==> src/rtl/seg7_mux_scanner.sv <==
// Six-digit multiplexed seven-segment scanner with a double-buffered pattern
// store and a blanking gap at the start of every digit slot.
module seg7_mux_scanner #(
    parameter int DVSR  = 50000,
    parameter int BLANK = 1000
) (
    input  logic       clk,
    input  logic       clr,
    input  logic       en,
    input  logic       load,
    input  logic [7:0] seg5,
    input  logic [7:0] seg4,
    input  logic [7:0] seg3,
    input  logic [7:0] seg2,
    input  logic [7:0] seg1,
    input  logic [7:0] seg0,
    output logic [5:0] an,
    output logic [7:0] sseg,
    output logic       frame_done
);

    localparam int            CW        = $clog2(DVSR);
    localparam logic [CW-1:0] CNT_LAST  = CW'(DVSR - 1);
    localparam logic [2:0]    IDX_FIRST = 3'd5;

    logic [CW-1:0]   cnt, cnt_next;
    logic [2:0]      idx, idx_next;
    logic [5:0][7:0] seg_in;
    logic [5:0][7:0] shadow, shadow_next;
    logic [5:0][7:0] active, active_next;
    logic            pending, pending_next;
    logic            slot_end, frame_end, in_blank;
    logic [5:0]      an_next;
    logic [7:0]      sseg_next;
    logic            frame_done_next;

    assign seg_in    = {seg5, seg4, seg3, seg2, seg1, seg0};
    assign slot_end  = en && (cnt == CNT_LAST);
    assign frame_end = slot_end && (idx == 3'd0);

    generate
        if (BLANK == 0) begin : g_no_blank
            assign in_blank = 1'b0;
        end else begin : g_blank
            assign in_blank = (cnt < CW'(BLANK));
        end
    endgenerate

    always_comb begin
        // NOTE: every signal gets a default first so no path through this block infers a latch.
        cnt_next        = cnt;
        idx_next        = idx;
        shadow_next     = shadow;
        active_next     = active;
        pending_next    = pending;
        an_next         = 6'b111111;
        sseg_next       = 8'hFF;
        frame_done_next = frame_end;

        if (load) begin
            shadow_next  = seg_in;
            pending_next = 1'b1;
        end

        if (en) begin
            if (slot_end) begin
                cnt_next = '0;
                idx_next = (idx == 3'd0 || idx > IDX_FIRST) ? IDX_FIRST : idx - 3'd1;
            end else begin
                cnt_next = cnt + CW'(1);
            end
        end

        // A load landing on the boundary bypasses the shadow so it costs no extra frame.
        if (frame_end) begin
            if (load) begin
                active_next = seg_in;
            end else if (pending) begin
                active_next = shadow;
            end
            pending_next = 1'b0;
        end

        if (en && !in_blank) begin
            case (idx)
                3'd0, 3'd1, 3'd2, 3'd3, 3'd4, 3'd5: begin
                    an_next   = ~(6'b000001 << idx);
                    sseg_next = active[idx];
                end
                default: ;
            endcase
        end
    end

    // NOTE: sequential state uses non-blocking assignments so every register samples pre-edge values.
    always_ff @(posedge clk) begin
        if (clr) begin
            // NOTE: the pattern buffers are reset on purpose so the display shows blank, not garbage.
            cnt        <= '0;
            idx        <= IDX_FIRST;
            shadow     <= '1;
            active     <= '1;
            pending    <= 1'b0;
            an         <= 6'b111111;
            sseg       <= 8'hFF;
            frame_done <= 1'b0;
        end else begin
            cnt        <= cnt_next;
            idx        <= idx_next;
            shadow     <= shadow_next;
            active     <= active_next;
            pending    <= pending_next;
            an         <= an_next;
            sseg       <= sseg_next;
            frame_done <= frame_done_next;
        end
    end

endmodule

==> config.mk <==
export PLATFORM = ihp-sg13g2
export DESIGN_NAME = seg7_mux_scanner
export DESIGN_NICKNAME = d
export VERILOG_FILES = /design/src/rtl/seg7_mux_scanner.sv
export SDC_FILE = /design/constraint.sdc
export NUM_CORES = 1
export LEC_CHECK = 0
export BUFFER_PORTS_ARGS = -buffer_cell sg13g2_buf_2
export CORE_UTILIZATION = 25
export CTS_CLUSTER_DIAMETER = 150
export DETAILED_ROUTE_END_ITERATION = 8
export PLACE_DENSITY = 0.42
export SYNTH_ARGS = -nofsm -noshare
export SYNTH_HDL_FRONTEND = slang
export SYNTH_SLANG_ARGS = --single-unit
==> constraint.sdc <==
create_clock -name clk -period 1.3 [get_ports clk]
set_clock_uncertainty 0.15 [all_clocks]
set_input_delay 0.195 -clock clk [delete_from_list [all_inputs] [get_ports clk]]
set_output_delay 0.195 -clock clk [all_outputs]
set_load 0.05 [all_outputs]
==> impl_metrics.prom, run 1 <==
# TYPE chip_impl_metric gauge
chip_impl_info{name="run_status",value="complete, but fails checks"} 1
chip_impl_info{name="failed_checks",value="max-fanout violations"} 1
chip_impl_info{name="worstSetupEndpointType",value="register"} 1
chip_impl_info{name="crit_path_start",value="cnt[7]"} 1
chip_impl_metric{name="grt_start_max_net_pins",unit=""} 17
chip_impl_info{name="timing.hold.worst.class",value="in -> reg"} 1
chip_impl_metric{name="dp_slack",unit="ns"} -0.190
chip_impl_metric{name="final.period_utilization",unit="%"} 98.6
chip_impl_metric{name="initial_core_util",unit="%"} 25.3
chip_impl_metric{name="detailed_route_via_count",unit=""} 4734
chip_impl_metric{name="worst_ir_drop_on_vdd",unit="mV"} 10.9
chip_impl_metric{name="cts-buffers-inserted",unit=""} 49
chip_impl_metric{name="grt_antenna_before_repair",unit=""} 0
chip_impl_metric{name="grt_util_all_layers",unit="%"} 5.04
chip_impl_metric{name="clk_pin_slew",unit="ns"} 0.02
chip_impl_metric{name="route.detailed.drc",unit=""} 0
chip_impl_metric{name="route.final.wire_length",unit="mm"} 23.0
chip_impl_info{name="setup.worst_path.start_class",value="register"} 1
chip_impl_metric{name="die_h",unit="um"} 249
chip_impl_info{name="clock_tree.root_cell",value="sg13g2_buf_8"} 1
chip_impl_metric{name="multi_input_area",unit="sq um"} 4480
chip_impl_metric{name="finalNetCount",unit=""} 1015
chip_impl_metric{name="yosysSeqAreaShare",unit="%"} 56.2
chip_impl_metric{name="drv.max_cap_violation_count",unit=""} 0
chip_impl_metric{name="crit_required",unit="ns"} 1.40
chip_impl_metric{name="detail_route.first_pass.iterations",unit=""} 4
chip_impl_metric{name="netlist_area_before_placement",unit="sq um"} 11400
chip_impl_metric{name="finalNonFillerCells",unit=""} 964
chip_impl_metric{name="regArea",unit="sq um"} 6420
chip_impl_metric{name="synth_cell_types",unit=""} 32
chip_impl_metric{name="r2r_setup_slack",unit="ns"} 0.02
chip_impl_metric{name="yosys-mux-area-fraction",unit="%"} 11.6
chip_impl_metric{name="path_max_fanout",unit=""} 8
chip_impl_info{name="r2r-end",value="active[20]"} 1
chip_impl_metric{name="drt_first_iter_violations",unit=""} 152
chip_impl_metric{name="clk_latency",unit="ns"} 0.37
chip_impl_info{name="timing_worst_setup_path_type",value="reg -> reg"} 1
chip_impl_metric{name="post-route-worst-setup-slack",unit="ns"} 0.0183
chip_impl_metric{name="synth_xor_xnor_area_share",unit="%"} 1.78
chip_impl_metric{name="taps",unit=""} 0
chip_impl_info{name="cell_with_the_most_instances_after_synthesis",value="sg13g2_dfrbpq_1"} 1
chip_impl_metric{name="period_needed",unit="ns"} 1.28
chip_impl_info{name="tritoncts",value="done"} 1
chip_impl_metric{name="io_buffer_count",unit=""} 66
chip_impl_metric{name="tightestPinTransition",unit="ns"} 0.177
chip_impl_info{name="r2r-start",value="cnt[7]"} 1
chip_impl_metric{name="worst_ep_arrival_time",unit="ns"} 1.38
chip_impl_metric{name="placementRows",unit=""} 56
chip_impl_metric{name="synth_simple_gate_area_share",unit="%"} 23.0
chip_impl_metric{name="antenna_violating_nets_post_route",unit=""} 0
chip_impl_info{name="rsz0062_at_grt",value="true"} 1
chip_impl_metric{name="io_pins",unit=""} 67
chip_impl_metric{name="cts.sinks",unit=""} 131
chip_impl_metric{name="timing.final.hold_violations",unit=""} 0
chip_impl_metric{name="postSynthAreaPerCell",unit="sq um"} 19.3
chip_impl_metric{name="dieArea",unit="sq um"} 61900
chip_impl_metric{name="core_region_area",unit="sq um"} 45100
chip_impl_metric{name="setup-violations-final",unit=""} 0
chip_impl_metric{name="die_width",unit="um"} 249
chip_impl_metric{name="p_leak",unit="uW"} 1.92
chip_impl_metric{name="cts.htree.levels",unit=""} 5
chip_impl_metric{name="synthCells",unit=""} 591
chip_impl_metric{name="r2r_worst_path_depth",unit=""} 7
chip_impl_metric{name="synth-compound-area-share",unit="%"} 2.38
chip_impl_metric{name="synthesis.yosys.warnings",unit=""} 1
chip_impl_metric{name="diodes",unit=""} 0
chip_impl_metric{name="ys_ff_latch",unit=""} 131
chip_impl_metric{name="clk_path_buf_depth",unit=""} 3
chip_impl_info{name="cp_endpoint",value="active[20]"} 1
chip_impl_info{name="top_cell_type_by_total_area_after_synthesis",value="sg13g2_dfrbpq_1"} 1
chip_impl_metric{name="number_of_global_route_vias_before_repair",unit=""} 5255
chip_impl_info{name="synthTopCellsByCount",value="131 x sg13g2_dfrbpq_1, 64 x sg13g2_nand2_1, 58 x sg13g2_mux2_1, 58 x sg13g2_nand3_1, 57 x sg13g2_or2_1"} 1
chip_impl_metric{name="netlist.area_leader.share",unit="%"} 56.2
chip_impl_metric{name="detail_route.vias_per_cell",unit=""} 4.91
chip_impl_metric{name="grt_first_pass_wirelength",unit="mm"} 35.1
chip_impl_metric{name="fraction_of_final_layout_cells_with_drive_strength_greater_than_1",unit="%"} 18.9
chip_impl_metric{name="grt-ovfl-total",unit=""} 0
chip_impl_metric{name="dpl.cell_count",unit=""} 855
chip_impl_metric{name="avgRoutedWirePerCell",unit="um"} 23.8
chip_impl_info{name="combinational_family_with_the_most_area_after_synthesis",value="simple AND/OR/NAND/NOR gates"} 1
chip_impl_metric{name="place.detailed.hpwl",unit="mm"} 17.6
chip_impl_metric{name="flow.area_growth_from_synthesis",unit="%"} 43.3
chip_impl_info{name="ranking_of_synthesized_cells_by_area",value="sg13g2_dfrbpq_1 56%, sg13g2_mux2_1 9.2%, sg13g2_nand3_1 4.6%, sg13g2_or2_1 4.5%, sg13g2_nand2_1 4.1%"} 1
chip_impl_metric{name="pins_over_their_fanout_limit",unit=""} 1
chip_impl_metric{name="maxClockFrequency",unit="GHz"} 0.780
chip_impl_metric{name="replace_congestion",unit=""} 0.475
chip_impl_metric{name="max-slew-margin-rel",unit="%"} 92.9
chip_impl_info{name="ys.flop_type",value="sg13g2_dfrbpq_1"} 1
chip_impl_metric{name="fillerInstances",unit=""} 2855
chip_impl_metric{name="power.density_cell_area",unit="nW/um^2"} 659
chip_impl_metric{name="slew_violations",unit=""} 0
how the worst min path moves through the flow:
stage                from         end  slack [ns]  cells past startpoint
3_3_place_gp   shadow[37]  shadow[37]        0.18                      2
3_5_place_dp   shadow[24]  shadow[24]        0.18                      2
2_1_floorplan     pending     pending        0.15                      2
6_report             load     pending        0.02                      4
5_1_grt              load     pending        0.03                      4
4_1_cts              load     pending        0.02                      4
flip-flops by register name, summed over array words and instances, names as in the netlist:
| name | cells |
|---|---|
| active | 48 |
| shadow | 48 |
| cnt | 16 |
| sseg | 8 |
| an | 6 |
| idx | 3 |
| frame_done | 1 |
| pending | 1 |
cells in the final DEF (no fill, tap or decap), drive strengths merged, types with 11 or more instances in the layout:
master	netlist	routed
nand3	58	58
nand2b	50	50
nor2	16	16
tiehi	1	131
dfrbpq	131	131
o21ai	12	12
mux2	58	58
dlygate4sd3	0	49
buf	52	243
nand2	64	64
or2	57	57
xnor2	11	11
cell families (layout without fill, tap and decap cells):
kind of cell / count (synthesis) / count (layout)
buf+inv: 58 / 301
mux: 65 / 65
simple gates: 296 / 296
flops: 131 / 131
other cells: 1 / 131
compound gates: 26 / 26
xor+xnor: 14 / 14
metal layers:
metal	part of all wire [%]	wire [um]	track usage [%]
Metal2	54	12500	11.8
Metal3	45	10300	8.60
Metal4	0.71	162	0.0775
Metal5	0	0	0
final cells by class:
cell class | count | share of cell area, %
inverter | 6 | 0.200
tie | 131 | 5.81
clock inverter | 3 | 0.0998
multi-input combinational | 401 | 27.4
sequential | 131 | 39.2
timing repair buffer | 243 | 18.1
clock buffer | 49 | 9.19
through the flow:
stage                     hold WS [ns]  total power, uW  area (sq um)  setup TNS, ns  util, %
final                           0.0232            10800         16400              0     36.3
after global routing            0.0288            11100         16400          -4.01     36.3
after CTS                       0.0175            10900         16200         -0.265     35.9
after detailed placement         0.183             5580         13600          -6.02     30.1
after global placement           0.180             5580         13600          -6.74     30.1
after floorplan                  0.152             5410         12400              0        -
critical path: stages, from the launching register on:
cell,delay [ns]
sg13g2_dfrbpq_1,0.21
sg13g2_nor2b_1,0.10
sg13g2_and4_1,0.20
sg13g2_nand3_1,0.09
sg13g2_buf_4,0.11
sg13g2_buf_16,0.09
sg13g2_buf_16,0.08
sg13g2_mux2_1,0.12
report_power, final:
part / switching, uW / internal [uW] / total, uW
sequential: 16.2 / 5180 / 5190
combinational: 211 / 226 / 437
clock: 1510 / 3650 / 5160
total: 1730 / 9050 / 10800
what timing repair did:
action	4_1_cts	5_1_grt
setup buffers	3	5
pin swaps	3	21
hold buffers	49	0
setup endpoints to repair	63	69
endpoints found under the hold margin	83	0
gates resized for setup	18	23
No activity file was read; power rests on OpenSTA's default activity.
==> run 2: changes to the inputs <==
- REMOVE_ABC_BUFFERS: unset -> 1
==> run 2 against run 1 <==
  * The flow finishes with violations (max-fanout violations, negative setup slack)
  * Sequential share of layout area is 0.79 points higher
  * Via count is 0.76% lower
  * Die area unchanged
  * Non-clock buffer count is 15 lower
  * Hold slack better by 0.0074 ns
  * Largest cell class unchanged
==> impl_metrics.prom, run 2 (synthesized netlist as in run 1, its figures left out) <==
# TYPE chip_impl_metric gauge
chip_impl_info{name="clock_tree.root_cell",value="sg13g2_buf_8"} 1
chip_impl_metric{name="placementRows",unit=""} 56
chip_impl_metric{name="core_region_area",unit="sq um"} 45100
chip_impl_info{name="largest_registers",value="active: 48 flops, shadow: 48 flops, cnt: 16 flops"} 1
chip_impl_info{name="timing_worst_setup_path_type",value="reg -> reg"} 1
chip_impl_info{name="hold-path-endpoint",value="pending"} 1
chip_impl_metric{name="die_width",unit="um"} 249
chip_impl_info{name="worstSetupEndpointType",value="register"} 1
chip_impl_metric{name="io_pins",unit=""} 67
chip_impl_info{name="crit_slowest_cell",value="sg13g2_or4_1"} 1
chip_impl_metric{name="clk_latency",unit="ns"} 0.37
chip_impl_metric{name="number_of_global_route_vias_before_repair",unit=""} 5224
chip_impl_metric{name="final.period_utilization",unit="%"} 104
chip_impl_metric{name="avgRoutedWirePerCell",unit="um"} 23.4
chip_impl_metric{name="r2r_setup_slack",unit="ns"} -0.05
chip_impl_metric{name="p_leak",unit="uW"} 1.92
chip_impl_metric{name="switchingPower",unit="uW"} 1700
chip_impl_metric{name="crit_required",unit="ns"} 1.40
chip_impl_info{name="failed_checks",value="max-fanout violations, negative setup slack"} 1
chip_impl_metric{name="tightestPinTransition",unit="ns"} 0.202
chip_impl_info{name="timing.hold.worst.class",value="in -> reg"} 1
chip_impl_metric{name="cp_num_buf_inv",unit=""} 2
chip_impl_metric{name="path_max_fanout",unit=""} 8
chip_impl_metric{name="route.final.wire_length",unit="mm"} 22.3
chip_impl_metric{name="drt_first_iter_violations",unit=""} 139
chip_impl_info{name="timing.hold.worst.start",value="load"} 1
chip_impl_metric{name="grt_antenna_before_repair",unit=""} 0
chip_impl_metric{name="clk_pin_slew",unit="ns"} 0.02
chip_impl_metric{name="r2r_worst_path_depth",unit=""} 6
chip_impl_metric{name="worst_ir_drop_on_vdd",unit="mV"} 6.83
chip_impl_metric{name="flow.area_growth_from_synthesis",unit="%"} 40.6
chip_impl_metric{name="antenna_violating_nets_post_route",unit=""} 0
chip_impl_metric{name="cts.htree.levels",unit=""} 5
chip_impl_info{name="timing.critical_path.cells",value="or4_1, nor3_2, nand3_1, buf_2, buf_8, mux2_1"} 1
chip_impl_metric{name="slew_violations",unit=""} 0
chip_impl_metric{name="setup-violations-final",unit=""} 47
chip_impl_metric{name="grt-ovfl-total",unit=""} 0
chip_impl_metric{name="fin_total_pwr",unit="uW"} 10800
chip_impl_metric{name="initial_core_util",unit="%"} 25.3
chip_impl_metric{name="clkPwrFrac",unit="%"} 47.7
chip_impl_metric{name="grt_util_all_layers",unit="%"} 5.00
chip_impl_info{name="rsz0062_at_grt",value="true"} 1
chip_impl_metric{name="cts.sinks",unit=""} 131
chip_impl_metric{name="internal_power",unit="uW"} 9050
chip_impl_metric{name="switching_share",unit="%"} 15.8
chip_impl_metric{name="detail_route.vias_per_cell",unit=""} 4.95
chip_impl_metric{name="detail_route.first_pass.iterations",unit=""} 4
chip_impl_metric{name="dieArea",unit="sq um"} 61900
chip_impl_info{name="worst_path_dominant_cell_family",value="simple AND/OR/NAND/NOR gates"} 1
chip_impl_metric{name="place.detailed.hpwl",unit="mm"} 16.7
chip_impl_metric{name="replace_congestion",unit=""} 0.475
chip_impl_metric{name="period_needed",unit="ns"} 1.35
chip_impl_info{name="tritoncts",value="done"} 1
chip_impl_metric{name="grt_start_max_net_pins",unit=""} 17
chip_impl_metric{name="cts-buffers-inserted",unit=""} 49
chip_impl_metric{name="drv.max_cap_violation_count",unit=""} 0
chip_impl_metric{name="worst_ep_arrival_time",unit="ns"} 1.45
chip_impl_info{name="r2r-start",value="cnt[11]"} 1
chip_impl_metric{name="number_of_cells_on_the_worst_hold_path",unit=""} 5
chip_impl_metric{name="pins_over_their_fanout_limit",unit=""} 1
chip_impl_metric{name="finalNetCount",unit=""} 1000
chip_impl_metric{name="maxClockFrequency",unit="GHz"} 0.739
chip_impl_metric{name="grt_first_pass_wirelength",unit="mm"} 35.1
chip_impl_metric{name="io_buffer_count",unit=""} 66
chip_impl_metric{name="p_seq_share",unit="%"} 48.3
chip_impl_metric{name="route.detailed.drc",unit=""} 0
chip_impl_info{name="r2r-end",value="active[32]"} 1
chip_impl_metric{name="post-route-worst-setup-slack",unit="ns"} -0.0529
chip_impl_metric{name="combPwrFrac",unit="%"} 4.0
chip_impl_metric{name="max-slew-margin-rel",unit="%"} 92.0
chip_impl_info{name="commonest_cells_after_routing_fill_and_taps_aside",value="131 x sg13g2_tiehi, 127 x sg13g2_dfrbpq_1, 90 x sg13g2_buf_2"} 1
chip_impl_info{name="run_status",value="complete, but fails checks"} 1
chip_impl_info{name="setup.worst_path.start_class",value="register"} 1
chip_impl_metric{name="fraction_of_final_layout_cells_with_drive_strength_greater_than_1",unit="%"} 19.1
chip_impl_metric{name="detailed_route_via_count",unit=""} 4698
chip_impl_metric{name="die_h",unit="um"} 249
chip_impl_metric{name="power.density_cell_area",unit="nW/um^2"} 670
chip_impl_info{name="layout_commonest_cell",value="sg13g2_tiehi"} 1
chip_impl_metric{name="finalCoreUtilization",unit="%"} 35.6
chip_impl_metric{name="taps",unit=""} 0
chip_impl_metric{name="clk_path_buf_depth",unit=""} 3
chip_impl_metric{name="timing.final.hold_violations",unit=""} 0
chip_impl_metric{name="diodes",unit=""} 0
chip_impl_metric{name="max_stage_delay",unit="ns"} 0.23
## run 2: cell count changes in the layout (fill, tap and decap cells not counted), sizes merged
cell and delta:
dlygate4sd3 +1, buf -16
## run 2: routing by layer
metal,GRT usage (%),wire [um]
Metal5,0,0
Metal4,0,142
Metal3,8.41,10100
Metal2,11.9,12000
## run 2: area by class of cell
class	instances	area, sq um
tie cells	131	951
clock inverters	3	16.3
repair buffers	228	2590
clock buffers	49	1500
fillers	2919	29100
flip-flops and latches	131	6420
multi-input cells	401	4530
inverters	6	32.7
## run 2: metrics by stage
step / hold WS (ns) / TNS, ns / cells / setup WS, ns / cell area (sq um)
floorplan: 0.101 / -81.21 / 669 / -1.65 / 11800
global placement: 0.177 / -2.95 / 840 / -0.0859 / 13400
detailed placement: 0.178 / -4.20 / 840 / -0.114 / 13400
CTS: 0.0218 / -3.32 / 944 / -0.0849 / 15900
global route: 0.0596 / -5.99 / 949 / -0.141 / 16100
finish: 0.0306 / -1.99 / 949 / -0.0529 / 16100
## run 2: worst max-delay path by stage
stage,from,endpoint,cells after the start
floorplan,idx[0],active[0],4
global placement,cnt[3],active[26],7
detailed placement,cnt[3],active[26],7
CTS,cnt[0],active[39],7
global route,cnt[3],active[18],7
finish,cnt[11],active[32],6
## run 2: power groups by stage
stage | sequential [uW] | clock (uW) | combinational, uW
after CTS | 5190 | 5240 | 436
after floorplan | 5230 | 0 | 148
final | 5190 | 5130 | 431
after global routing | 5200 | 5460 | 491
after global placement | 5230 | 0 | 343
after detailed placement | 5230 | 0 | 343
## run 2: what timing repair did
item | in CTS | in global routing
resized for setup | 12 | 24
setup endpoints to repair | 50 | 71
setup buffers | 2 | 5
pin swaps | 2 | 17
hold buffers | 50 | 0
endpoints found under the hold margin | 89 | 0
## run 2: tightest hold or removal path, stage by stage
cell           delay (ns)
sg13g2_buf_2         0.08
sg13g2_nor2_1        0.06
sg13g2_buf_2         0.08
sg13g2_buf_1         0.06
sg13g2_nor3_1        0.03
==> run 3: changes to the inputs <==
- HOLD_SLACK_MARGIN: unset -> 0.12
- MAX_ROUTING_LAYER: unset -> Metal4
- clock period: 1.3 -> 1.2 ns (I/O delays scaled with it)
==> run 3 against run 2 <==
  * The flow still finishes with violations (max-fanout violations, negative setup slack)
  * Sequential power rose by 8.5%
  * Count of clock-buffer cells in the layout did not move
  * Die area did not move
  * Non-clock buffer count rose by 51
  * Critical path type unchanged
  * Highest routed layer unchanged
==> impl_metrics.prom, run 3 (synthesized netlist as in run 1, its figures left out) <==
# TYPE chip_impl_metric gauge
chip_impl_metric{name="grt_antenna_before_repair",unit=""} 0
chip_impl_info{name="failed_checks",value="max-fanout violations, negative setup slack"} 1
chip_impl_metric{name="replace_congestion",unit=""} 0.592
chip_impl_metric{name="crit_required",unit="ns"} 1.30
chip_impl_metric{name="diodes",unit=""} 0
chip_impl_metric{name="max_stage_delay",unit="ns"} 0.24
chip_impl_metric{name="grt-ovfl-total",unit=""} 0
chip_impl_metric{name="fraction_of_final_layout_cells_with_drive_strength_greater_than_1",unit="%"} 21.1
chip_impl_metric{name="p_leak",unit="uW"} 1.88
chip_impl_info{name="setup.worst_path.start_class",value="register"} 1
chip_impl_metric{name="route.detailed.drc",unit=""} 0
chip_impl_metric{name="tightestPinTransition",unit="ns"} 0.196
chip_impl_info{name="crit_slowest_cell",value="sg13g2_or4_1"} 1
chip_impl_metric{name="period_needed",unit="ns"} 1.34
chip_impl_metric{name="detail_route.vias_per_cell",unit=""} 4.94
chip_impl_metric{name="dieArea",unit="sq um"} 61900
chip_impl_metric{name="finalNonFillerCells",unit=""} 1000
chip_impl_info{name="r2r-start",value="cnt[13]"} 1
chip_impl_metric{name="clk_path_buf_depth",unit=""} 3
chip_impl_metric{name="avgRoutedWirePerCell",unit="um"} 23.0
chip_impl_metric{name="power.density_cell_area",unit="nW/um^2"} 693
chip_impl_info{name="commonest_cells_after_routing_fill_and_taps_aside",value="131 x sg13g2_tiehi, 121 x sg13g2_dfrbpq_1, 102 x sg13g2_buf_2"} 1
chip_impl_metric{name="antenna_violating_nets_post_route",unit=""} 0
chip_impl_info{name="timing.hold.worst.start",value="en"} 1
chip_impl_metric{name="r2r_setup_slack",unit="ns"} -0.14
chip_impl_metric{name="cts-hold-fix-buffers",unit=""} 70
chip_impl_metric{name="worst_ir_drop_on_vdd",unit="mV"} 7.56
chip_impl_metric{name="die_h",unit="um"} 249
chip_impl_metric{name="dpl.cell_count",unit=""} 859
chip_impl_metric{name="core_region_area",unit="sq um"} 45100
chip_impl_metric{name="finalNetCount",unit=""} 1051
chip_impl_metric{name="number_of_global_route_vias_before_repair",unit=""} 5440
chip_impl_info{name="timing.critical_path.cells",value="or4_1, nor3_2, nand3_1, buf_2, buf_16, buf_8, mux2_1"} 1
chip_impl_metric{name="die_width",unit="um"} 249
chip_impl_info{name="clock_tree.root_cell",value="sg13g2_buf_8"} 1
chip_impl_metric{name="number_of_cells_on_the_worst_hold_path",unit=""} 5
chip_impl_metric{name="clk_latency",unit="ns"} 0.37
chip_impl_metric{name="place.detailed.hpwl",unit="mm"} 16.6
chip_impl_metric{name="drv.max_cap_violation_count",unit=""} 0
chip_impl_metric{name="cts.htree.levels",unit=""} 5
chip_impl_metric{name="timing.final.hold_violations",unit=""} 0
chip_impl_info{name="tritoncts",value="done"} 1
chip_impl_metric{name="grt_util_all_layers",unit="%"} 7.05
chip_impl_metric{name="layout.cell_area.non_filler",unit="sq um"} 16900
chip_impl_metric{name="path_max_fanout",unit=""} 8
chip_impl_info{name="layout_commonest_cell",value="sg13g2_tiehi"} 1
chip_impl_metric{name="cts.sinks",unit=""} 131
chip_impl_info{name="timing_worst_setup_path_type",value="reg -> reg"} 1
chip_impl_metric{name="pins_over_their_fanout_limit",unit=""} 1
chip_impl_metric{name="finalCoreUtilization",unit="%"} 37.5
chip_impl_metric{name="taps",unit=""} 0
chip_impl_metric{name="drt_first_iter_violations",unit=""} 103
chip_impl_metric{name="flow.area_growth_from_synthesis",unit="%"} 48.2
chip_impl_metric{name="initial_core_util",unit="%"} 25.3
chip_impl_metric{name="max-slew-margin-rel",unit="%"} 92.2
chip_impl_metric{name="final.period_utilization",unit="%"} 112
chip_impl_metric{name="clk_pin_slew",unit="ns"} 0.02
chip_impl_metric{name="fin_hold_ws",unit="ns"} 0.100
chip_impl_metric{name="detailed_route_via_count",unit=""} 4938
chip_impl_metric{name="io_pins",unit=""} 67
chip_impl_info{name="worstSetupEndpointType",value="register"} 1
chip_impl_metric{name="worst_ep_arrival_time",unit="ns"} 1.44
chip_impl_metric{name="placementRows",unit=""} 56
chip_impl_metric{name="detail_route.first_pass.iterations",unit=""} 4
chip_impl_metric{name="slew_violations",unit=""} 0
chip_impl_metric{name="grt_first_pass_wirelength",unit="mm"} 35.8
chip_impl_metric{name="grt_start_max_net_pins",unit=""} 17
chip_impl_metric{name="setup-violations-final",unit=""} 62
chip_impl_metric{name="cts-buffers-inserted",unit=""} 49
chip_impl_metric{name="route.final.wire_length",unit="mm"} 23.0
chip_impl_metric{name="setup-tns-final",unit="ns"} -6.15
chip_impl_metric{name="placement.cell_area",unit="sq um"} 13700
chip_impl_metric{name="post-route-worst-setup-slack",unit="ns"} -0.139
chip_impl_info{name="rsz0062_at_grt",value="true"} 1
chip_impl_info{name="r2r-end",value="active[0]"} 1
chip_impl_info{name="timing.hold.worst.class",value="in -> reg"} 1
chip_impl_metric{name="r2r_worst_path_depth",unit=""} 7
chip_impl_metric{name="io_buffer_count",unit=""} 66
chip_impl_info{name="largest_registers",value="active: 48 flops, shadow: 48 flops, cnt: 16 flops"} 1
chip_impl_info{name="hold-path-endpoint",value="idx[1]"} 1
chip_impl_info{name="run_status",value="complete, but fails checks"} 1
chip_impl_metric{name="maxClockFrequency",unit="GHz"} 0.747
-- run 3: routing by layer --
layer	wire [um]	vias up	share of wire, %	global-route usage (%)
Metal5	0	-	0	-
Metal4	147	0	0.64	0
Metal3	10400	23	45	8.56
Metal2	12500	2108	54	12.2
Metal1	-	2807	-	-
-- run 3: per-stage QoR --
stage	total power, uW	worst slack [ns]
after detailed placement	6050	-0.172
final	11700	-0.139
after global placement	6050	-0.168
after global routing	12100	-0.208
after floorplan	5820	-1.75
after CTS	11800	-0.120
-- run 3: final cells by class --
class	instances	area (sq um)
timing repair buffer	279	3450
fill	2872	28200
inverter	6	32.7
clock inverter	3	16.3
sequential	131	6440
tie	131	951
multi-input combinational	401	4540
clock buffer	49	1500
-- run 3: critical path, delay by kind of cell (launching register included) --
| kind | cells | cell delay, ns |
|---|---|---|
| AND/OR/NAND/NOR | 3 | 0.48 |
| multiplexers | 1 | 0.13 |
| buffers and inverters | 3 | 0.30 |
| flip-flops | 1 | 0.17 |
-- run 3: report_power, final --
group          total, uW  switching, uW  internal [uW]
clock network       5560           1610           3950
registers           5630           19.5           5610
logic                535            234            301
-- run 3: what timing repair did --
item / in CTS / in global routing
endpoints found under the hold margin: 113 / 1
setup buffers: 16 / 6
gates resized for setup: 37 / 27
endpoints found under the setup margin: 74 / 81
pin swaps: 21 / 30
-- run 3: worst max-delay path by stage --
| stage | cells after the start | startpoint | endpoint |
|---|---|---|---|
| 2_1_floorplan | 4 | idx[0] | active[0] |
| 3_3_place_gp | 6 | cnt[10] | active[29] |
| 3_5_place_dp | 8 | load | active[26] |
| 4_1_cts | 7 | cnt[13] | active[28] |
| 5_1_grt | 7 | cnt[11] | active[36] |
| 6_report | 7 | cnt[13] | active[0] |
